[src/rtl/psram_opi_engine_pkg.sv]
// Shared constants and types for the OPI PSRAM transaction engine and its SCK generator.
package psram_opi_engine_pkg;

    localparam int PSCR_W    = 8;
    localparam int CMD_BEATS = 2;
    // Beat index width: the longest phase is a 2*255-beat latency wait.
    localparam int IDX_W     = 9;

    localparam logic [1:0] CRM_OPI = 2'b10;

    typedef enum logic [2:0] {
        ST_IDLE,
        ST_CMD,
        ST_ADDR,
        ST_WAIT,
        ST_DATA,
        ST_END
    } state_t;

    typedef enum logic [1:0] {
        XFER_RD,
        XFER_WR,
        XFER_CFG
    } xfer_t;

endpackage

[src/rtl/psram_sck_gen.sv]
// Prescaled SCK generator: toggles SCK each time the down-counter expires and strobes tick_o.
module psram_sck_gen
    import psram_opi_engine_pkg::*;
#(
    parameter int PSCR_WIDTH = PSCR_W
) (
    input  logic                  clk_i,
    input  logic                  rst_i,
    input  logic                  run_i,
    input  logic                  clear_i,
    input  logic [PSCR_WIDTH-1:0] pscr_i,
    output logic                  sck_o,
    output logic                  tick_o
);

    logic [PSCR_WIDTH-1:0] cnt_q;

    assign tick_o = run_i && (cnt_q == '0);

    // NOTE: sequential state uses <= so every register sees the pre-edge values of the others.
    always_ff @(posedge clk_i) begin
        if (rst_i) begin
            cnt_q <= '0;
            sck_o <= 1'b0;
        end else if (clear_i) begin
            cnt_q <= pscr_i;
            sck_o <= 1'b0;
        end else if (tick_o) begin
            cnt_q <= pscr_i;
            sck_o <= ~sck_o;
        end else if (run_i) begin
            cnt_q <= cnt_q - 1'b1;
        end
    end

endmodule

[src/rtl/psram_opi_engine.sv]
// OPI PSRAM transaction engine: sequences CMD/ADDR/WAIT/DATA beats in DDR mode, one byte per SCK edge.
module psram_opi_engine
    import psram_opi_engine_pkg::*;
#(
    parameter int MAX_BYTES  = 4,
    parameter int PSCR_WIDTH = PSCR_W,
    parameter int ADDR_WIDTH = 32,
    parameter int LEN_WIDTH  = $clog2(MAX_BYTES + 1)
) (
    input  logic                   clk_i,
    input  logic                   rst_i,
    input  logic                   en_i,
    input  logic                   req_valid_i,
    output logic                   req_ready_o,
    input  logic                   req_wr_i,
    input  logic                   req_cfg_i,
    input  logic [ADDR_WIDTH-1:0]  req_addr_i,
    input  logic [LEN_WIDTH-1:0]   req_len_i,
    input  logic [8*MAX_BYTES-1:0] req_wdata_i,
    input  logic [PSCR_WIDTH-1:0]  pscr_i,
    input  logic [7:0]             wr_cmd_i,
    input  logic [7:0]             rd_cmd_i,
    input  logic [7:0]             cfg_cmd_i,
    input  logic [7:0]             wrw_i,
    input  logic [7:0]             rdw_i,
    output logic [1:0]             crm_o,
    output logic                   busy_o,
    output logic                   done_o,
    output logic [8*MAX_BYTES-1:0] rdata_o,
    output logic                   psram_sck_o,
    output logic                   psram_ce_o,
    output logic [7:0]             psram_io_en_o,
    input  logic [7:0]             psram_io_in_i,
    output logic [7:0]             psram_io_out_o
);

    localparam int ADDR_BEATS = ADDR_WIDTH / 8;

    state_t                 state_q, state_d;
    logic [IDX_W-1:0]       idx_q, idx_d, last_idx;
    logic                   accept, active, sck_tick, beat_last, final_edge, capture;

    xfer_t                  kind_q, req_kind;
    logic [ADDR_WIDTH-1:0]  addr_q;
    logic [8*MAX_BYTES-1:0] wdata_q;
    logic [PSCR_WIDTH-1:0]  pscr_q;
    logic [7:0]             cmd_q, req_cmd;
    logic [IDX_W-1:0]       wait_q, req_wait;
    logic [LEN_WIDTH-1:0]   dlen_q, req_dlen;
    logic                   pad_q, req_pad;
    logic [7:0]             io_en_d, io_out_d;

    assign crm_o       = CRM_OPI;
    assign busy_o      = (state_q != ST_IDLE);
    assign req_ready_o = (state_q == ST_IDLE) && en_i;
    assign accept      = req_valid_i && req_ready_o;
    assign active      = state_q inside {ST_CMD, ST_ADDR, ST_WAIT, ST_DATA};

    psram_sck_gen #(
        .PSCR_WIDTH (PSCR_WIDTH)
    ) u_sck_gen (
        .clk_i   (clk_i),
        .rst_i   (rst_i),
        .run_i   (active),
        .clear_i (accept),
        .pscr_i  (accept ? pscr_i : pscr_q),
        .sck_o   (psram_sck_o),
        .tick_o  (sck_tick)
    );

    // Decode the incoming request; only used on the accept cycle.
    // NOTE: every variable driven here gets a default first, so no latch can be inferred.
    always_comb begin
        req_kind = XFER_RD;
        req_cmd  = rd_cmd_i;
        req_wait = IDX_W'({rdw_i, 1'b0});
        req_dlen = req_len_i;
        if (req_cfg_i) begin
            req_kind = XFER_CFG;
            req_cmd  = cfg_cmd_i;
            req_wait = '0;
        end else if (req_wr_i) begin
            req_kind = XFER_WR;
            req_cmd  = wr_cmd_i;
            req_wait = IDX_W'({wrw_i, 1'b0});
        end
        if (req_cfg_i || (req_len_i == '0)) begin
            req_dlen = LEN_WIDTH'(1);
        end else if (req_len_i > LEN_WIDTH'(MAX_BYTES)) begin
            req_dlen = LEN_WIDTH'(MAX_BYTES);
        end
        // CMD and WAIT are always even, so parity comes from ADDR plus DATA.
        req_pad = 1'(ADDR_BEATS % 2) ^ req_dlen[0];
    end

    always_comb begin
        last_idx = '0;
        case (state_q)
            ST_CMD:  last_idx = IDX_W'(CMD_BEATS - 1);
            ST_ADDR: last_idx = IDX_W'(ADDR_BEATS - 1);
            ST_WAIT: last_idx = wait_q - 1'b1;
            ST_DATA: last_idx = IDX_W'(dlen_q) + IDX_W'(pad_q) - 1'b1;
            default: last_idx = '0;
        endcase
    end

    assign beat_last  = (idx_q == last_idx);
    assign final_edge = (state_q == ST_DATA) && sck_tick && beat_last;
    assign capture    = (state_q == ST_DATA) && sck_tick && (kind_q == XFER_RD)
                        && (idx_q < IDX_W'(dlen_q));

    always_comb begin
        state_d = state_q;
        idx_d   = idx_q;
        case (state_q)
            ST_IDLE: begin
                if (accept) begin
                    state_d = ST_CMD;
                    idx_d   = '0;
                end
            end
            ST_END: state_d = ST_IDLE;
            default: begin
                if (sck_tick) begin
                    if (beat_last) begin
                        idx_d = '0;
                        case (state_q)
                            ST_CMD:  state_d = ST_ADDR;
                            ST_ADDR: state_d = (wait_q != '0) ? ST_WAIT : ST_DATA;
                            ST_WAIT: state_d = ST_DATA;
                            default: state_d = ST_END;
                        endcase
                    end else begin
                        idx_d = idx_q + 1'b1;
                    end
                end
            end
        endcase
    end

    // Pad drive for the beat that will be current next cycle; beat 0 comes straight from the request.
    always_comb begin
        io_en_d  = 8'h00;
        io_out_d = 8'h00;
        if (accept) begin
            io_en_d  = 8'hFF;
            io_out_d = req_cmd;
        end else begin
            case (state_d)
                ST_CMD: begin
                    io_en_d  = 8'hFF;
                    io_out_d = cmd_q;
                end
                ST_ADDR: begin
                    io_en_d  = 8'hFF;
                    io_out_d = 8'(addr_q >> (8 * (ADDR_BEATS - 1 - int'(idx_d))));
                end
                ST_WAIT: begin
                    io_en_d = (kind_q == XFER_RD) ? 8'h00 : 8'hFF;
                end
                ST_DATA: begin
                    if (idx_d < IDX_W'(dlen_q)) begin
                        if (kind_q != XFER_RD) begin
                            io_en_d  = 8'hFF;
                            io_out_d = 8'(wdata_q >> (8 * int'(idx_d)));
                        end
                    end else begin
                        io_en_d = 8'hFF;
                    end
                end
                default: ;
            endcase
        end
    end

    always_ff @(posedge clk_i) begin
        if (rst_i) begin
            state_q        <= ST_IDLE;
            idx_q          <= '0;
            psram_ce_o     <= 1'b1;
            psram_io_en_o  <= 8'h00;
            psram_io_out_o <= 8'h00;
            done_o         <= 1'b0;
            rdata_o        <= '0;
        end else begin
            state_q        <= state_d;
            idx_q          <= idx_d;
            psram_ce_o     <= !(state_d inside {ST_CMD, ST_ADDR, ST_WAIT, ST_DATA});
            psram_io_en_o  <= io_en_d;
            psram_io_out_o <= io_out_d;
            done_o         <= final_edge;
            if (accept) begin
                rdata_o <= '0;
            end else if (capture) begin
                for (int k = 0; k < MAX_BYTES; k++) begin
                    if (idx_q == IDX_W'(k)) rdata_o[8*k +: 8] <= psram_io_in_i;
                end
            end
        end
    end

    // Request shadow registers are only read after an accept has loaded them, so they need no reset.
    always_ff @(posedge clk_i) begin
        if (accept) begin
            kind_q  <= req_kind;
            addr_q  <= req_addr_i;
            wdata_q <= req_wdata_i;
            pscr_q  <= pscr_i;
            cmd_q   <= req_cmd;
            wait_q  <= req_wait;
            dlen_q  <= req_dlen;
            pad_q   <= req_pad;
        end
    end

endmodule
[config.mk]
export PLATFORM = asap7
export DESIGN_NAME = psram_opi_engine
export DESIGN_NICKNAME = d
export VERILOG_FILES = /design/src/rtl/psram_opi_engine_pkg.sv /design/src/rtl/psram_sck_gen.sv /design/src/rtl/psram_opi_engine.sv
export SDC_FILE = /design/constraint.sdc
export NUM_CORES = 1
export LEC_CHECK = 0
export BUFFER_PORTS_ARGS = -buffer_cell BUFx2_ASAP7_75t_R
export CAP_MARGIN = 20
export CORE_ASPECT_RATIO = 2
export CORE_MARGIN = 1
export CORE_UTILIZATION = 56
export CORNER = BC
export CTS_BUF_LIST = BUFx16f_ASAP7_75t_R
export CTS_CLUSTER_DIAMETER = 15
export DETAILED_ROUTE_END_ITERATION = 10
export MAX_ROUTING_LAYER = M5
export PLACE_DENSITY = 0.93
export SYNTH_ARGS = -nofsm -noshare
export SYNTH_HDL_FRONTEND = slang
export SYNTH_SLANG_ARGS = --single-unit
[constraint.sdc]
# times in ps, capacitances in fF
create_clock -name clk_i -period 360 [get_ports clk_i]
set_clock_uncertainty 5 [all_clocks]
set_input_delay 90 -clock clk_i [delete_from_list [all_inputs] [get_ports clk_i]]
set_output_delay 90 -clock clk_i [all_outputs]
set_load 0.5 [all_outputs]
==> results of run 1 <==
[cells in the final DEF (no fill, tap or decap), types with 17 or more instances in the layout]
cell type    n
AND3x1      41
AND2x2      32
OAI21x1     22
BUFx16f     18
OR2x2       31
NOR2x1      70
BUFx2      181
INVx1       98
NAND2x1     75
OA211x2     62
BUFx3       34
AND4x1      17
OR3x1       21
AO21x1     131
DFFHQNx1   153
[metrics by stage]
| stage | setup WS [ps] | hold slack (ps) | instance area, um^2 | util |
|---|---|---|---|---|
| floorplan | 11.7 | 27.7 | 117 | - |
| global placement | 6.89 | 28.5 | 132 | 0.642 |
| detailed placement | 3.78 | 28.9 | 132 | 0.642 |
| CTS | 4.80 | 29.2 | 138 | 0.673 |
| global route | 0.237 | 29.8 | 139 | 0.674 |
| finish | 4.19 | 29.0 | 139 | 0.674 |
[per-layer routing]
layer  wire length, um  GRT usage
M2                 743      0.197
M7                   0          -
M3                1480      0.279
M4                 242     0.0347
M6                   0          -
M5                 159     0.0534
[registers in the layout, indices dropped and copies added, names as in the netlist]
signal / cells
addr_q: 32
rdata_o: 32
wdata_q: 32
idx_q: 9
cmd_q: 8
pscr_q: 8
psram_io_out_o: 8
u_sck_gen.cnt_q: 8
wait_q: 8
state_q: 3
dlen_q: 2
kind_q: 2
done_o: 1
pad_q: 1
psram_ce_o: 1
psram_io_en_o: 1
u_sck_gen.sck_o: 1
[worst max-delay path: cells and delay by family, from the launching register on]
kind	cells	cell delay, ps
XOR/XNOR	2	31
AND/OR/NAND/NOR	7	217
flip-flops	1	50
AO/OA/AOI/OAI	2	40
[power by group through the flow]
stage          Clock [mW]  Sequential [mW]  Combinational (mW)
2_1_floorplan           0            0.840               0.310
3_3_place_gp            0            0.844               0.380
3_5_place_dp            0            0.845               0.385
4_1_cts             0.748            0.830               0.387
5_1_grt             0.768            0.833               0.405
6_report            0.746            0.829               0.390
[cells by family after synthesis]
kind of cell | count (synthesis) | share of synthesized area
simple gates | 312 | 0.249
fa+ha+maj | 2 | 0.00225
flops | 157 | 0.392
buf+inv | 173 | 0.0862
compound gates | 273 | 0.244
xor+xnor | 19 | 0.0267
other cells | 2 | 0.000749
[worst max-delay path by stage]
stage / startpoint / to / slack [ps] / depth (start not counted)
floorplan: state_q[0] / psram_io_out_o[6] / 12 / 11
global placement: state_q[2] / psram_io_out_o[6] / 7 / 11
detailed placement: state_q[2] / psram_io_out_o[6] / 4 / 11
CTS: state_q[2] / psram_io_out_o[5] / 5 / 12
global route: state_q[1] / psram_io_out_o[6] / 0.2 / 11
finish: state_q[1] / psram_io_out_o[6] / 4 / 11
[final cells by class]
class                           instances  area share
Clock inverter                          9     0.00442
Tap cell                              150      0.0316
Tie cell                                2    0.000631
Sequential cell                       157       0.331
Multi-Input combinational cell        606       0.440
Clock buffer                           18      0.0417
Inverter                               99      0.0316
Timing Repair Buffer                  218       0.120
[repair_timing]
item | CTS | global route
setup buffers | 0 | 1
endpoints found under the setup margin | 0 | 8
gates resized for setup | 0 | 6
==> run summary, run 1 <==
Outcome - completed
HPWL Detailed - 2.06 mm
Core outline area - 206 um^2
Area Overhead vs Synth - 18.7%
Final setup viols - 0
F_max - 2810 MHz
Tightest Hold Check Type - reg -> reg
Vias in the first global route - 8,472
Synth Register Bits - 157
Synth top cells by count - DFFHQNx1 (157), AO21x1 (131), INVx1 (98)
Slew Viols, Final - 0
DR iter-0 viols - 241
RR Endpoint - psram_io_out_o[6]
FF+latch area - 45.8 um^2
Hold EP - pscr_q[6]
Crit Path Class - reg -> reg
Slowest stage delay, CP - 50 ps
Post-Layout Cell Count - 1,259
Power density cells - 14,200 nW/um^2
Critical path's slowest cell - DFFHQNx2
ANT nets after route - 0
Post-synth top area share - 0.392
Largest net degree at the start of global routing - 81
Final Cycle Share - 0.988
Synth area leader - DFFHQNx1
Filler cell count - 917
Ys Warns - 1
Die Wd - 12.2 um
Die Area - 274 um^2
Clock root buffer - BUFx16f
Clock latency on the worst-skew pair - 49 ps
Cell Area, Synth - 117 um^2
Clk network pwr share - 0.380
Main flop type after synthesis - DFFHQNx1
Die extent in y - 22.4 um
Via/cell ratio - 6.92
CP arrival - 388 ps
CTS Buffer Depth - 2
Port bufs - 181
CP Cell Sequence - AND2x4 -> XNOR2x1 -> OR5x1 -> OR5x1 -> XNOR2x1 -> OR2x2 -> OA22x2 -> AND5x2 -> AND4x1 -> AND5x2 -> AO21x2
I/O pins - 184
GP Congestion - 0.707
# Max-Cap Violations - 0
Global Route Usage Sum - 0.153
Routed Wire Length - 2.63 mm
Final Hold Vio Count - 0
Crit end category - register
Gate Count Post-Synth - 938
Cell internal pwr - 1.45 mW
Worst vdd ir - 6.58 mV
DRC - 0
Global-route wire length before repair - 4.10 mm
Power, Total - 1.97 mW
Crit start category - register
R2r setup slk - 4 ps
Sequential Power Share - 0.422
Hold-critical path depth - 1
Post-synth net total - 1,067
Hold_buf cts - 0
ANT cells - 0
Top cells by area, synth - DFFHQNx1 (39%), AO21x1 (9.8%), OA211x2 (6.2%)
Hold Crit Start - pscr_q[6]
Minimum clock period after layout - 356 ps
Cell variety after synth - 45
CP Data Required Time - 392 ps
First drt pass iteration count - 4
Via count - 8,714
Comb pwr share - 0.198
Total grt overflow - 0
Launch point of the worst reg-to-reg path - state_q[1]
Lkg Pwr - 90.6 nW
Net count, final - 1,230
CP Max Fanout - 8
Sw Share - 0.262
Share of layout cells above drive strength 1 - 0.387
Worst-margin pin slew - 145 ps
Syn avg cell area - 0.125 um^2
Setup TNS - 0 ps
WL/cell - 2.09 um
Most frequent cell after synthesis - DFFHQNx1
Initial Util - 0.568
CTS buffer count - 17
RSZ-0062 raised after global routing - no
Slew HR - 0.546
CTS tree - done
Clock Sinks - 157
Cell depth of the worst flop-to-flop path - 11
Switching Power - 0.516 mW
H-Tree Depth - 4
Sequential share of the synthesized area - 0.392
FP Rows - 75
Placed Cells - 1,231
Clk slew on worst S/H paths - 9 ps
Multi-input gate area - 60.9 um^2
Asr flop ratio synth - 0
Note: power is estimated with default switching activity, not from simulation.
==> run 2, diff against run 1 <==
--- a/config.mk
+++ b/config.mk
@@ -5,17 +5,18 @@
 export SDC_FILE = /design/constraint.sdc
 export NUM_CORES = 1
 export LEC_CHECK = 0
-export BUFFER_PORTS_ARGS = -buffer_cell BUFx2_ASAP7_75t_R
 export CAP_MARGIN = 20
-export CORE_ASPECT_RATIO = 2
+export CORE_ASPECT_RATIO = 0.75
 export CORE_MARGIN = 1
-export CORE_UTILIZATION = 56
+export CORE_UTILIZATION = 60
 export CORNER = BC
 export CTS_BUF_LIST = BUFx16f_ASAP7_75t_R
 export CTS_CLUSTER_DIAMETER = 15
 export DETAILED_ROUTE_END_ITERATION = 10
+export DONT_BUFFER_PORTS = 1
 export MAX_ROUTING_LAYER = M5
-export PLACE_DENSITY = 0.93
+export PLACE_DENSITY = 0.89
+export SETUP_SLACK_MARGIN = 15.0
 export SYNTH_ARGS = -nofsm -noshare
 export SYNTH_HDL_FRONTEND = slang
 export SYNTH_SLANG_ARGS = --single-unit
==> run 2 against run 1 <==
Compared with the run above: total power rose by 0.65%; routed wire length shrank 6.3%; register-to-register slack improved by 14 ps; die area decreased by 6.9%; final area is 8.5% lower.
==> run summary, run 2 (synthesis results as in run 1) <==
Outcome - completed
Slew HR - 0.547 (+0.00120)
Final setup viols - 0 (unchanged)
Clock Sinks - 157 (unchanged)
Routed Wire Length - 2.46 mm (-6.3%)
DRC - 0 (unchanged)
Start point of the critical path - state_q[0]
CP Data Required Time - 396 ps (+4 ps)
Most common cell after layout, fill and taps aside - DFFHQNx1
Tightest Hold Check Type - reg -> reg
RSZ-0062 raised after global routing - no
M2 Wirelength - 946 um (+27%)
FF+latch area - 45.9 um^2 (about the same)
Worst hold margin - 28.9 ps (-0.120 ps)
Die Area - 255 um^2 (-6.9%)
Power density cells - 15,600 nW/um^2 (+10%)
# Max-Cap Violations - 0 (unchanged)
CTS buffer count - 17 (unchanged)
Multi-input gate area - 61.6 um^2 (+1.1%)
Cell depth of the worst flop-to-flop path - 12 (+1)
DR iter-0 viols - 264 (+9.5%)
CP arrival - 377 ps (-10 ps)
Area Overhead vs Synth - 8.56%
Clk slew on worst S/H paths - 10 ps (about the same)
Die extent in y - 14.1 um (-37%)
Filler cell count - 861 (-6.1%)
Hold EP - pscr_q[6]
Launch point of the worst reg-to-reg path - state_q[0]
R2r setup slk - 19 ps (+14 ps)
H-Tree Depth - 4 (unchanged)
DR WL M3 - 1.05 mm (-29%)
Initial Util - 0.613 (+0.0449)
Core outline area - 191 um^2 (-7.3%)
F_max - 2930 MHz (+4.2%)
Clock root buffer - BUFx16f
WL/cell - 2.38 um (+14%)
FP Rows - 44 (-41%)
Setup TNS - 0 ps (unchanged)
Worst-margin pin slew - 145 ps (-0.384 ps)
CP Max Fanout - 11 (+3)
Via count - 8,295 (-4.8%)
Largest net degree at the start of global routing - 93 (+15%)
Lkg Pwr - 84.9 nW (-6.3%)
I/O pins - 184 (unchanged)
Final core occ - 0.666 (-0.00866)
Crit Path Class - reg -> reg
Most frequent cells in the layout - DFFHQNx1 (152), AO21x1 (131), INVx1 (96)
M4 WL post-DR - 358 um (+48%)
Crit start category - register
GP Congestion - 0.670 (-5.2%)
Port bufs - 0 (-100%)
Die Wd - 18.1 um (+48%)
Minimum clock period after layout - 341 ps (-14.3 ps)
HPWL Detailed - 1.81 mm (-12%)
RR Endpoint - psram_io_out_o[7]
Top Registers - addr_q (32), rdata_o (32), wdata_q (32)
Net count, final - 1,064 (-13%)
Slew Viols, Final - 0 (unchanged)
Total grt overflow - 0 (unchanged)
ANT nets after route - 0 (unchanged)
Hold_buf cts - 0 (unchanged)
Via/cell ratio - 8.01 (+16%)
Hold Crit Start - pscr_q[6]
ANT cells - 0 (unchanged)
Hold-critical path depth - 1 (unchanged)
CTS Buffer Depth - 2 (unchanged)
Crit end category - register
Final Cycle Share - 0.949 (-0.0398)
Final Hold Vio Count - 0 (unchanged)
Global-route wire length before repair - 3.67 mm (-10%)
Clock latency on the worst-skew pair - 47 ps (-3 ps)
Share of layout cells above drive strength 1 - 0.292 (-0.0946)
Worst vdd ir - 8.16 mV (+24%)
First drt pass iteration count - 6 (+2)
Vias in the first global route - 7,367 (-13%)
CTS tree - done
Global Route Usage Sum - 0.146 (-0.00666)
## run 2: changes by cell type in the layout (fill, tap and decap cells not counted), moves of 2 or more
| cell | delta |
|---|---|
| AND4x2 | +2 |
| INVx5 | +2 |
| BUFx2 | -181 |
| INVx8 | +2 |
| AND3x4 | +2 |
| AND4x1 | -2 |
| INVx6 | +2 |
| INVx1 | -2 |
| AND2x2 | -2 |
| BUFx3 | +15 |
| AND2x4 | +2 |
## run 2: cell type report
cell class / count / area share
Inverter: 99 / 0.0346
Multi-Input combinational cell: 606 / 0.486
Sequential cell: 157 / 0.362
Timing Repair Buffer: 52 / 0.0370
Tap cell: 88 / 0.0202
Tie cell: 2 / 0.000690
Clock inverter: 15 / 0.0171
Clock buffer: 17 / 0.0430
## run 2: worst max-delay path by stage
| stage | slack, ps | endpoint | cells past startpoint |
|---|---|---|---|
| 3_5_place_dp | 5 | psram_io_out_o[6] | 11 |
| 3_3_place_gp | 9 | psram_io_out_o[6] | 11 |
| 5_1_grt | 13 | psram_io_out_o[4] | 12 |
| 6_report | 19 | psram_io_out_o[7] | 12 |
| 4_1_cts | 15 | psram_io_out_o[7] | 12 |
| 2_1_floorplan | 17 | psram_io_out_o[6] | 11 |
## run 2: report_power, final
part / switching, mW / leakage [nW] / internal [mW]
combinational: 0.165 / 52.9 / 0.185
sequential: 0.0554 / 25.2 / 0.773
clock: 0.336 / 6.82 / 0.464
total: 0.556 / 84.9 / 1.42
## run 2: routing by layer
layer | vias to the layer above | share of wire | GRT usage
M7 | - | 0 | -
M6 | 0 | 0 | -
M5 | 0 | 0.044 | 0.0308
M4 | 123 | 0.15 | 0.0477
M3 | 671 | 0.43 | 0.193
M2 | 4356 | 0.38 | 0.284
M1 | 3145 | - | -
## run 2: metrics by stage
step | cell area [um^2] | power (mW) | std cells | setup slack (ps)
final | 127 | 1.98 | 1036 | 18.5
after global routing | 127 | 2.02 | 1036 | 12.8
after CTS | 125 | 1.97 | 1024 | 15.3
after detailed placement | 117 | 1.18 | 987 | 5.15
after global placement | 117 | 1.18 | 987 | 9.40
after floorplan | 117 | 1.15 | 938 | 16.9
## run 2: repair_timing
| action | 4_1_cts | 5_1_grt |
|---|---|---|
| gates resized for setup | 6 | 11 |
| pin swaps | 4 | 19 |
| endpoints found under the hold margin | 0 | 0 |
| setup buffers | 5 | 12 |
| setup endpoints to repair | 9 | 9 |
## run 2: worst max-delay path: stages, from the launching register on
cell and delay [ps]:
DFFHQNx2 50, AND2x4 24, XNOR2x1 19, AND5x1 33, AND2x4 19, BUFx4f 19, AO21x1 17, AND4x2 32
AND2x4 22, OA222x2 28, NOR2x1 10, AND5x2 30, AO21x2 21
